==> src/rtl/sfcw_sweep_ctrl.sv <==
// rtl/sfcw_sweep_ctrl.sv - step-frequency sweep sequencer for the SFCW receive chain
//
// Steps the LO tuning word through n_steps frequencies. At each step it waits out
// the settle time, integrates the signed IF samples, then offers the per-step sum
// downstream over a valid/ready handshake.
//
// Ports:
//   clk, rst              clock, asynchronous active-high reset
//   start, abort          sweep request (sampled in IDLE) / terminate sweep
//   f_start, f_step       first tuning word / increment per step
//   n_steps               number of frequency steps (0 gives an empty sweep)
//   settle_cycles         settle count per step (SETTLE lasts settle_cycles+1)
//   n_samples             IF samples integrated per step (0 acts as 1)
//   if_in                 signed mixer IF sample
//   lo_ftw, lo_valid      registered LO tuning word / new-step pulse
//   busy                  high while a sweep is in progress
//   acc_out, acc_step     per-step integrated IF and its step index
//   acc_valid, acc_ready  result handshake
//   sweep_done            one-cycle pulse at normal completion
module sfcw_sweep_ctrl #(
  parameter int FREQ_WIDTH   = 32,
  parameter int IF_WIDTH     = 32,
  parameter int ACC_WIDTH    = 48,
  parameter int STEP_WIDTH   = 10,
  parameter int SAMP_WIDTH   = 12,
  parameter int SETTLE_WIDTH = 16
) (
  input  logic                         clk,
  input  logic                         rst,
  input  logic                         start,
  input  logic                         abort,
  input  logic [FREQ_WIDTH-1:0]        f_start,
  input  logic [FREQ_WIDTH-1:0]        f_step,
  input  logic [STEP_WIDTH-1:0]        n_steps,
  input  logic [SETTLE_WIDTH-1:0]      settle_cycles,
  input  logic [SAMP_WIDTH-1:0]        n_samples,
  input  logic signed [IF_WIDTH-1:0]   if_in,
  output logic [FREQ_WIDTH-1:0]        lo_ftw,
  output logic                         lo_valid,
  output logic                         busy,
  output logic signed [ACC_WIDTH-1:0]  acc_out,
  output logic [STEP_WIDTH-1:0]        acc_step,
  output logic                         acc_valid,
  input  logic                         acc_ready,
  output logic                         sweep_done
);

  localparam logic [2:0] S_IDLE   = 3'd0;
  localparam logic [2:0] S_SETTLE = 3'd1;
  localparam logic [2:0] S_INTEG  = 3'd2;
  localparam logic [2:0] S_OUTPUT = 3'd3;
  localparam logic [2:0] S_DONE   = 3'd4;

  localparam logic [STEP_WIDTH-1:0]   STEP_ONE   = 1;
  localparam logic [SAMP_WIDTH-1:0]   SAMP_ONE   = 1;
  localparam logic [SETTLE_WIDTH-1:0] SETTLE_ONE = 1;

  logic [2:0]                  state;
  logic [FREQ_WIDTH-1:0]       f_step_q;
  logic [STEP_WIDTH-1:0]       n_steps_q;
  logic [SETTLE_WIDTH-1:0]     settle_q;
  logic [SAMP_WIDTH-1:0]       n_samp_q;
  logic [STEP_WIDTH-1:0]       step_idx;
  logic [SETTLE_WIDTH-1:0]     settle_cnt;
  logic [SAMP_WIDTH-1:0]       samp_cnt;
  logic signed [ACC_WIDTH-1:0] acc;
  logic signed [ACC_WIDTH-1:0] acc_next;

  // Size cast of a signed operand sign-extends; the add wraps modulo 2^ACC_WIDTH.
  assign acc_next = acc + ACC_WIDTH'(if_in);

  always_ff @(posedge clk or posedge rst) begin
    if (rst) begin
      state      <= S_IDLE;
      f_step_q   <= '0;
      n_steps_q  <= '0;
      settle_q   <= '0;
      n_samp_q   <= '0;
      step_idx   <= '0;
      settle_cnt <= '0;
      samp_cnt   <= '0;
      acc        <= '0;
      lo_ftw     <= '0;
      lo_valid   <= 1'b0;
      busy       <= 1'b0;
      acc_out    <= '0;
      acc_step   <= '0;
      acc_valid  <= 1'b0;
      sweep_done <= 1'b0;
    end else begin
      lo_valid   <= 1'b0;
      sweep_done <= 1'b0;
      if (abort && state != S_IDLE) begin
        // lo_ftw deliberately holds so the LO stays where the sweep stopped.
        state     <= S_IDLE;
        busy      <= 1'b0;
        acc_valid <= 1'b0;
      end else begin
        case (state)
          S_IDLE: begin
            if (start && !abort) begin
              f_step_q  <= f_step;
              n_steps_q <= n_steps;
              settle_q  <= settle_cycles;
              n_samp_q  <= n_samples;
              busy      <= 1'b1;
              if (n_steps == '0) begin
                state      <= S_DONE;
                sweep_done <= 1'b1;
              end else begin
                lo_ftw     <= f_start;
                lo_valid   <= 1'b1;
                step_idx   <= '0;
                settle_cnt <= settle_cycles;
                state      <= S_SETTLE;
              end
            end
          end
          S_SETTLE: begin
            if (settle_cnt == '0) begin
              acc      <= '0;
              samp_cnt <= (n_samp_q == '0) ? SAMP_ONE : n_samp_q;
              state    <= S_INTEG;
            end else begin
              settle_cnt <= settle_cnt - SETTLE_ONE;
            end
          end
          S_INTEG: begin
            acc      <= acc_next;
            samp_cnt <= samp_cnt - SAMP_ONE;
            if (samp_cnt == SAMP_ONE) begin
              // Publish the sum including this cycle's sample directly.
              acc_out   <= acc_next;
              acc_step  <= step_idx;
              acc_valid <= 1'b1;
              state     <= S_OUTPUT;
            end
          end
          S_OUTPUT: begin
            if (acc_ready) begin
              acc_valid <= 1'b0;
              if (step_idx == n_steps_q - STEP_ONE) begin
                state      <= S_DONE;
                sweep_done <= 1'b1;
              end else begin
                step_idx   <= step_idx + STEP_ONE;
                lo_ftw     <= lo_ftw + f_step_q;
                lo_valid   <= 1'b1;
                settle_cnt <= settle_q;
                state      <= S_SETTLE;
              end
            end
          end
          S_DONE: begin
            busy  <= 1'b0;
            state <= S_IDLE;
          end
          default: begin
            state     <= S_IDLE;
            busy      <= 1'b0;
            acc_valid <= 1'b0;
          end
        endcase
      end
    end
  end

endmodule

==> config.mk <==
export PLATFORM = ihp-sg13g2
export DESIGN_NAME = sfcw_sweep_ctrl
export DESIGN_NICKNAME = d
export VERILOG_FILES = /design/src/rtl/sfcw_sweep_ctrl.sv
export SDC_FILE = /design/constraint.sdc
export NUM_CORES = 1
export LEC_CHECK = 0
export BUFFER_PORTS_ARGS = -buffer_cell sg13g2_buf_2
export CAP_MARGIN = 25
export CORE_MARGIN = 20
export CORE_UTILIZATION = 30
export CTS_CLUSTER_DIAMETER = 80
export DETAILED_ROUTE_END_ITERATION = 10
export PLACE_DENSITY = 0.44
export SLEW_MARGIN = 5
export SYNTH_ARGS = -nofsm -noshare
export SYNTH_HDL_FRONTEND = slang
export SYNTH_SLANG_ARGS = --single-unit
==> constraint.sdc <==
create_clock -name clk -period 6.3 [get_ports clk]
set_clock_uncertainty 0.15 [all_clocks]
set_input_delay 1.26 -clock clk [delete_from_list [all_inputs] [get_ports clk]]
set_output_delay 1.26 -clock clk [all_outputs]
set_load 0.05 [all_outputs]
# Yosys cells after proc, flatten, opt, wreduce, memory -nomap -nowiden
# Index checks and enable logic that the tools add are counted.
dict set report totals {
  ff_bits 253
  in_bits 139
  output_inout_bits 94
  wordCells 110
}
dict set report classes {
  addsub 6
  n_eq_ne 18
  n_mux 48
  bitwise_logic 1
  reduce_logical 21
}
# operator count
set op_table {}
lappend op_table {{$mux W32} 4}
lappend op_table {{$pmux W48 S2} 1}
lappend op_table {{$mux W16} 5}
lappend op_table {{$pmux W32 S2} 1}
lappend op_table {{$add A48 B32 Y48} 1}
lappend op_table {{$mux W48} 1}
lappend op_table {{$pmux W16 S3} 1}
lappend op_table {{$mux W10} 4}
lappend op_table {{$add A32 B32 Y32} 1}
lappend op_table {{$mux W12} 2}
lappend op_table {{$pmux W12 S2} 1}
lappend op_table {{$mux W3} 7}
lappend op_table {{$pmux W10 S2} 1}
lappend op_table {{$logic_not A16 Y1} 1}
lappend op_table {{$sub A16 B1 Y16 const B} 1}
lappend op_table {{$mux W1} 15}
lappend op_table {{$eq A12 B1 Y1 const B} 1}
lappend op_table {{$logic_not A12 Y1} 1}
lappend op_table {{$ne A2 B2 Y1 const B} 6}
lappend op_table {{$ne A3 B3 Y1 const B} 4}
lappend op_table {{$pmux W3 S4} 1}
lappend op_table {{$reduce_and A3 Y1} 4}
lappend op_table {{$sub A12 B1 Y12 const B} 1}
lappend op_table {{$add A10 B1 Y10 const B} 1}
lappend op_table {{other kinds (20)} 28}

# Logic depth before layout (Yosys ltp)
# Gate-level depths: netlist of the first run.
dict set report depth {
  word_depth 6
  ltp_mapped 20
  mapped_depth_nobuf 13
}

# Worst setup path after synthesis of the first run
# Ideal clock, no wire load.
dict set report synth_timing {
  path_kind {input-to-reg}
  start {input if_in[0]}
  end {register acc[33]}
  setup_time_ns 0.119
  arrival_time_ns 3.227
  required_ns 6.031
  path_slack_ns 2.804
  path_stages 17
  n_path_buf 4
  path_cell_list {buf_16 a22oi_1 o21ai_1 a21o_2 a21o_2 o21ai_1 a21o_2 and3_2 buf_8 a21o_2 buf_8 nand3_1 a221oi_1 buf_2 mux2_1 a21o_1 a21o_1}
}
dict set report synth_between {
  elab_chain_cells 2
}
# item line
set synth_lines {}
lappend synth_lines {{from (decl)} 37} ;# input logic signed [IF_WIDTH-1:0] if_in,
lappend synth_lines {{$add A48 B32 Y48} 70} ;# assign acc_next = acc + ACC_WIDTH'(if_in);
lappend synth_lines {{$pmux W48 S2} 99} ;# case (state)
lappend synth_lines {{to (signal assigned)} 129} ;# acc <= acc_next;
lappend synth_lines {{to (decl)} 66} ;# logic signed [ACC_WIDTH-1:0] acc;
# No other way between the ends.
# A chain may end at the register's enable or synchronous reset.

# Final worst setup path of the first run
dict set report layout_timing {
  start {input if_in[0]}
  end {register acc[40]}
}
# Same word-level chain as after synthesis.

==> results of run 1 <==
-- kinds of logic (layout without fill, tap and decap cells) --
family,Yosys count,after routing
xor gates and xnor gates,129,129
AOI/OAI and AO/OA,494,494
buffers and inverters,338,533
and+or+nand+nor,629,629
muxes,106,106
DFF,253,253
-- Yosys cell counts, types with 27 or more instances --
cell        n
or2_1      27
inv_1      91
a21oi_1   112
o21ai_1   239
and2_1     37
dfrbpq_1  253
nor2_1    153
buf_2      41
buf_1     166
nand3_1    54
mux2_1    105
a22oi_1    62
xor2_1     47
a21o_1     58
nand2_1   160
xnor2_1    82
nor3_1     51
nand2b_1   30
-- tightest hold or removal path, cell delays in order (launching register included) --
cell	delay (ps)
dfrbpq_1	170
nand2_1	30
o21ai_1	40
-- where the power goes --
part	total, mW	switching, mW	internal (mW)
clock	1.84	0.592	1.24
combinational	1.91	1.11	0.804
sequential	3.17	0.366	2.80
total	6.92	2.07	4.85
-- state kept, by name, indices dropped and copies added (netlist names), 3 cells and up --
| register | cells |
|---|---|
| f_step_q | 32 |
| settle_cnt | 16 |
| n_steps_q | 10 |
| lo_ftw | 32 |
| acc_step | 10 |
| acc | 48 |
| settle_q | 16 |
| state | 3 |
| n_samp_q | 12 |
| samp_cnt | 12 |
| acc_out | 48 |
| step_idx | 10 |
-- worst min path at each step --
stage                         startpoint             end  slack [ps]  depth (start not counted)
after floorplan           settle_cnt[13]  settle_cnt[13]         120                          2
after global placement       acc_out[42]     acc_out[42]         120                          2
after detailed placement     acc_out[32]     acc_out[32]         130                          2
after CTS                    acc_out[15]     acc_out[15]         130                          2
after global routing          acc_out[7]      acc_out[7]         150                          2
final                        acc_out[37]     acc_out[37]         130                          2
-- area by class of cell --
| class | instances | area share, % |
|---|---|---|
| multi-input cells | 1358 | 43.3 |
| clock inverters | 11 | 0.261 |
| repair buffers | 372 | 9.55 |
| flip-flops and latches | 253 | 37.9 |
| clock buffers | 56 | 7.44 |
| inverters | 94 | 1.58 |
-- per-layer routing --
layer | vias to the layer above | GRT usage [%] | part of all wire, %
Metal2 | 6127 | 13.8 | 45
Metal4 | 0 | 0 | 0.68
Metal1 | 7132 | - | -
Metal5 | - | 0 | 0
Metal3 | 99 | 13.4 | 55
==> out/qor.txt, run 1 <==
Mean Syn Cell Area = 15.1 um2
core area = 0.0969 mm2
Area contributors post-synth = dfrbpq_1 42%, o21ai_1 7.4%, mux2_1 6.5%
Reg clk slew, reported paths = 20 ps
final hold viol count = 0
CP Buf/Inv Count = 1
Crit-path slowest cell = a221oi_1
Tapcells = 0
Seq/Total Area, Yosys = 42.2%
overall global routing resource usage = 6.83%
setup bufs post-CTS = 0
CP most frequent cell = a21o_2
cell taking the most area after synthesis = dfrbpq_1
Startpoint Class = input port
dpl ws = 2110 ps
Initial DRC Count = 580
fmax = 258 MHz
Finished Layout Cells = 2144
crit path cell chain = buf_2, a22oi_1, o21ai_1, a21o_2, a21o_2, o21ai_1, a21o_2, and3_2, a21o_2, nand3_1, a221oi_1, a22oi_1, a21o_1, a21o_1
Critical Path End = acc[40]
reg-to-reg slack, setup = 2940 ps
most used flip-flop cell after synthesis = dfrbpq_1
RSZ-0062 raised after global routing = no
Num CTS Buffers = 47
Register Area = 0.0124 mm2
mux contribution to synthesized area = 6.56%
Fin Setup TNS = 0 ps
Crit Path Class = input port to register
synthesized area = 0.0294 mm2
# IOs = 233
Hold WS = 130 ps
Final GP Congestion = 0.564
leakage = 4180 nW
PortBufs = 232
PnR worst setup slack = 2430 ps
HP Class = register to register
first-pass GRT wire length = 99.9 mm
critical path arrival = 3880 ps
total power = 6.92 mW
Reg-to-Reg Start = settle_cnt[0]
Post-Syn Nets = 2088
Slew @ Worst Pin = 770 ps
clock sinks = 253
Synth Register Bits = 253
CTS resizes = 0
commonest cells after routing, fill and taps aside = 253 x dfrbpq_1, 239 x o21ai_1, 233 x buf_2
largest family of logic cells by synthesized area = simple AND/OR/NAND/NOR gates
share of the synthesized area in the top cell type = 42.2%
largest net degree at the start of global routing = 9
CTS tree = built
H-Tree Level Count = 3
Final Critical Period = 3870 ps
crit-path max cell delay = 640 ps
fraction of layout cells with a size suffix above 1 = 14.9%
post-synthesis compound-gate area fraction = 16.8%
end of the worst register-to-register path = acc[17]
Worst R2R Path Depth = 15
Placed Cells incl. Taps = 2077
Clock Latency Late Sink = 280 ps
Layout Nets = 2265
Critical Path Stages = 14
simple-gate portion of the synthesized area = 18.4%
Initial Utilization = 30.3%
commonest non-fill, non-tap cell in the layout = dfrbpq_1
drt total wl = 66.3 mm
Worst Path Max Fanout = 8
routed length on Metal2 = 29.6 mm
Die Ht = 353 um
DP HPWL = 52.6 mm
status = completed
CTS Buffer Depth = 3
Metal3 routed WL = 36.3 mm
filler cell count = 6383
number of global-route vias before repair = 14000
total number of vias = 13400
initial antenna violation count = 0
placed inst area = 0.0302 mm2
Root Driver = buf_16
Setup violations, final = 0
part of the cycle the worst path needs = 61.5%
global route overflow = 0
CP startpoint = if_in[0]
Yosys cell types = 42
pins over their fanout limit = 0
die area = 0.125 mm2
Antenna Nets Post-Route = 0
Req. time, crit path = 6310 ps
cts hold-fix bufs = 0
# diodes = 0
Mapped Cells = 1949
post-synthesis xor/xnor area fraction = 6.38%
area delta synth->final = 11.3%
Multi-input gate area = 0.0141 mm2
Avg Vias per Cell = 6.23
TritonRoute pass-1 iters = 4
CP endpoint kind = register
Rel. slew slack = 69.3%
crit-path leading delay family = compound AO/OA/AOI/OAI gates
DR WL/cell = 30.9 um
Max VDD drop = 0.00246 V
final core utilization = 33.8%
Slew Viols, Final = 0
routed wl Metal4 = 452 um
PwrDens = 212 mW/mm2
Syn. warnings = 1
cell area after layout = 0.0327 mm2
row count = 82
max-cap violations = 0
Die W = 353 um
drc violations = 0
Note: power is estimated with default switching activity, not from simulation.
==> run 2, diff against run 1 <==
==> constraint.sdc (replaced) <==
create_clock -name clk -period 3.9 [get_ports clk]
set_clock_uncertainty 0.15 [all_clocks]
set_input_delay 0.78 -clock clk [delete_from_list [all_inputs] [get_ports clk]]
set_output_delay 0.78 -clock clk [all_outputs]
set_load 0.05 [all_outputs]
==> run 2 against run 1 <==
Compared with the run above: sequential power grew 62%; power up 60%; global-route usage about the same; flip-flop and latch count is the same; design area hardly changed; register-to-register slack worse by 2100 ps; combinational power up 61%; core utilization about the same; critical path depth up 1; routed wire length fell by 0.12%; worst setup slack worse by 1600 ps; largest power group unchanged; highest routed layer unchanged.
==> out/qor.txt, run 2 (same netlist as run 1, synthesis figures left out) <==
Startpoint Class = input port
pins over their fanout limit = 0 (unchanged)
cts hold-fix bufs = 0 (unchanged)
CTS resizes = 0 (unchanged)
dpl ws = 548 ps (-1560 ps)
Req. time, crit path = 3910 ps (-2400 ps)
Worst Path Max Fanout = 8 (unchanged)
Fin Setup TNS = 0 ps (unchanged)
DR WL/cell = 30.7 um (-0.68%)
# IOs = 233 (unchanged)
CP endpoint kind = register
TritonRoute pass-1 iters = 4 (unchanged)
commonest non-fill, non-tap cell in the layout = dfrbpq_1
Slew Viols, Final = 0 (unchanged)
clock share of power = 25.9% (-0.7 points)
status = completed
cell internal pwr = 7.74 mW (+60%)
Num CTS Buffers = 46 (-2.1%)
leakage = 4180 nW (about the same)
Initial Utilization = 30.3% (unchanged)
commonest cells after routing, fill and taps aside = 253 x dfrbpq_1, 239 x o21ai_1, 234 x buf_2
routed wl Metal4 = 522 um (+15%)
Comb power frac = 27.8% (+0.2 points)
total power = 11.1 mW (+60%)
PwrDens = 339 mW/mm2 (+60%)
Metal3 routed WL = 36.1 mm (-0.56%)
overall global routing resource usage = 6.87% (+0.038 points)
CTS Buffer Depth = 3 (unchanged)
Final GP Congestion = 0.562 (-0.37%)
drc violations = 0 (unchanged)
fmax = 328 MHz
Layout Nets = 2276 (+0.49%)
CTS tree = built
Max VDD drop = 0.00684 V (+180%)
RSZ-0062 raised after global routing = no
sw frac = 30.0% (+0.14 points)
final hold viol count = 0 (unchanged)
crit-path max cell delay = 250 ps (-390 ps)
Die W = 353 um (unchanged)
Tapcells = 0 (unchanged)
filler cell count = 6338 (-0.70%)
PnR worst setup slack = 850 ps (-1580 ps)
PortBufs = 232 (unchanged)
# diodes = 0 (unchanged)
first-pass GRT wire length = 101 mm (+1.2%)
Setup violations, final = 0 (unchanged)
DP HPWL = 52.8 mm (+0.40%)
clock sinks = 253 (unchanged)
initial antenna violation count = 0 (unchanged)
Final Critical Period = 3050 ps
Root Driver = buf_16
routed length on Metal2 = 29.6 mm (+0.17%)
Initial DRC Count = 513 (-12%)
H-Tree Level Count = 3 (unchanged)
Reg clk slew, reported paths = 20 ps (about the same)
core area = 0.0969 mm2 (unchanged)
max-cap violations = 0 (unchanged)
drt total wl = 66.2 mm (-0.12%)
fraction of layout cells with a size suffix above 1 = 14.8% (-0.13 points)
biggest regs = acc (48), acc_out (48)
Hold WS = 130 ps (+0.645 ps)
Avg Vias per Cell = 6.20 (-0.53%)
Top Metal Used = Metal4
row count = 82 (unchanged)
Clock Latency Late Sink = 280 ps (about the same)
Switch Pwr = 3.32 mW (+61%)
HP Class = register to register
crit path cell chain = buf_2, a22oi_1, o21ai_1, a21o_2, a21o_2, o21ai_1, a21o_2, and3_2, a21o_2, nand3_1, a221oi_1, buf_1, mux2_1, a21o_1, a21o_1
number of global-route vias before repair = 14400 (+2.2%)
part of the cycle the worst path needs = 78.2%
largest net degree at the start of global routing = 9 (unchanged)
Antenna Nets Post-Route = 0 (unchanged)
area delta synth->final = 11.3% (about the same)
sequential power share = 46.3% (+0.5 points)
Crit Path Class = input port to register
CP most frequent cell = a21o_2
Slew @ Worst Pin = 617 ps (-152 ps)
Rel. slew slack = 75.4% (+6.1 points)
Die Ht = 353 um (unchanged)
global route overflow = 0 (unchanged)
total number of vias = 13400 (+0.030%)
die area = 0.125 mm2 (unchanged)
critical path arrival = 3060 ps (-820 ps)
setup bufs post-CTS = 0 (unchanged)
Crit-path slowest cell = buf_1
## run 2: changes by cell type in the layout (fill, tap and decap cells not counted)
| cell | delta |
|---|---|
| buf_16 | -1 |
| inv_1 | +2 |
| inv_4 | +1 |
| buf_1 | +11 |
| inv_2 | +1 |
| buf_8 | -3 |
| buf_2 | +1 |
## run 2: cell type report
class | count | area [um2] | area share (%)
Multi-Input combinational cell | 1358 | 14100 | 43.3
Sequential cell | 253 | 12400 | 37.9
Timing Repair Buffer | 384 | 3210 | 9.82
Clock buffer | 52 | 2320 | 7.08
Inverter | 94 | 519 | 1.59
Clock inverter | 15 | 112 | 0.344
## run 2: per-layer routing
| layer | GRT usage (%) | vias up |
|---|---|---|
| Metal3 | 13.6 | 112 |
| Metal2 | 13.9 | 6092 |
| Metal1 | - | 7158 |
| Metal5 | 0 | - |
| Metal4 | 0 | 0 |
## run 2: critical path: cells and delay by family
family / cells / cell delay [ps]
and+or+nand+nor: 2 / 260
AOI/OAI and AO/OA: 10 / 1460
buffers and inverters: 2 / 330
muxes: 1 / 240
## run 2: worst paths after layout
check	cells after the start	slack [ps]	endpoint	start
worst min-delay path	2	130	acc_out[30]	acc_out[30]
worst max register to register	13	850	acc[31]	settle_cnt[0]
min in group asynchronous	2	680	n_steps_q[1]	rst
max in group asynchronous	6	1950	n_samp_q[6]	rst
worst min register to register	2	130	acc_out[30]	acc_out[30]
worst max-delay path	15	850	acc[33]	if_in[0]
## run 2: per-stage QoR
| step | std cells | util (%) | area, um2 |
|---|---|---|---|
| after CTS | 2156 | 33.8 | 32700 |
| after global routing | 2156 | 33.8 | 32700 |
| after detailed placement | 2089 | 31.3 | 30300 |
| after floorplan | 1949 | - | 29400 |
| after global placement | 2089 | 31.3 | 30300 |
| final | 2156 | 33.8 | 32700 |
## run 2: power by group through the flow
stage               sequential (mW)  combinational, mW  clock (mW)
floorplan                      5.01               2.64           0
global placement               5.14               3.05           0
detailed placement             5.15               3.07           0
CTS                            5.13               3.09        2.90
global route                   5.22               3.42        3.01
finish                         5.12               3.08        2.87
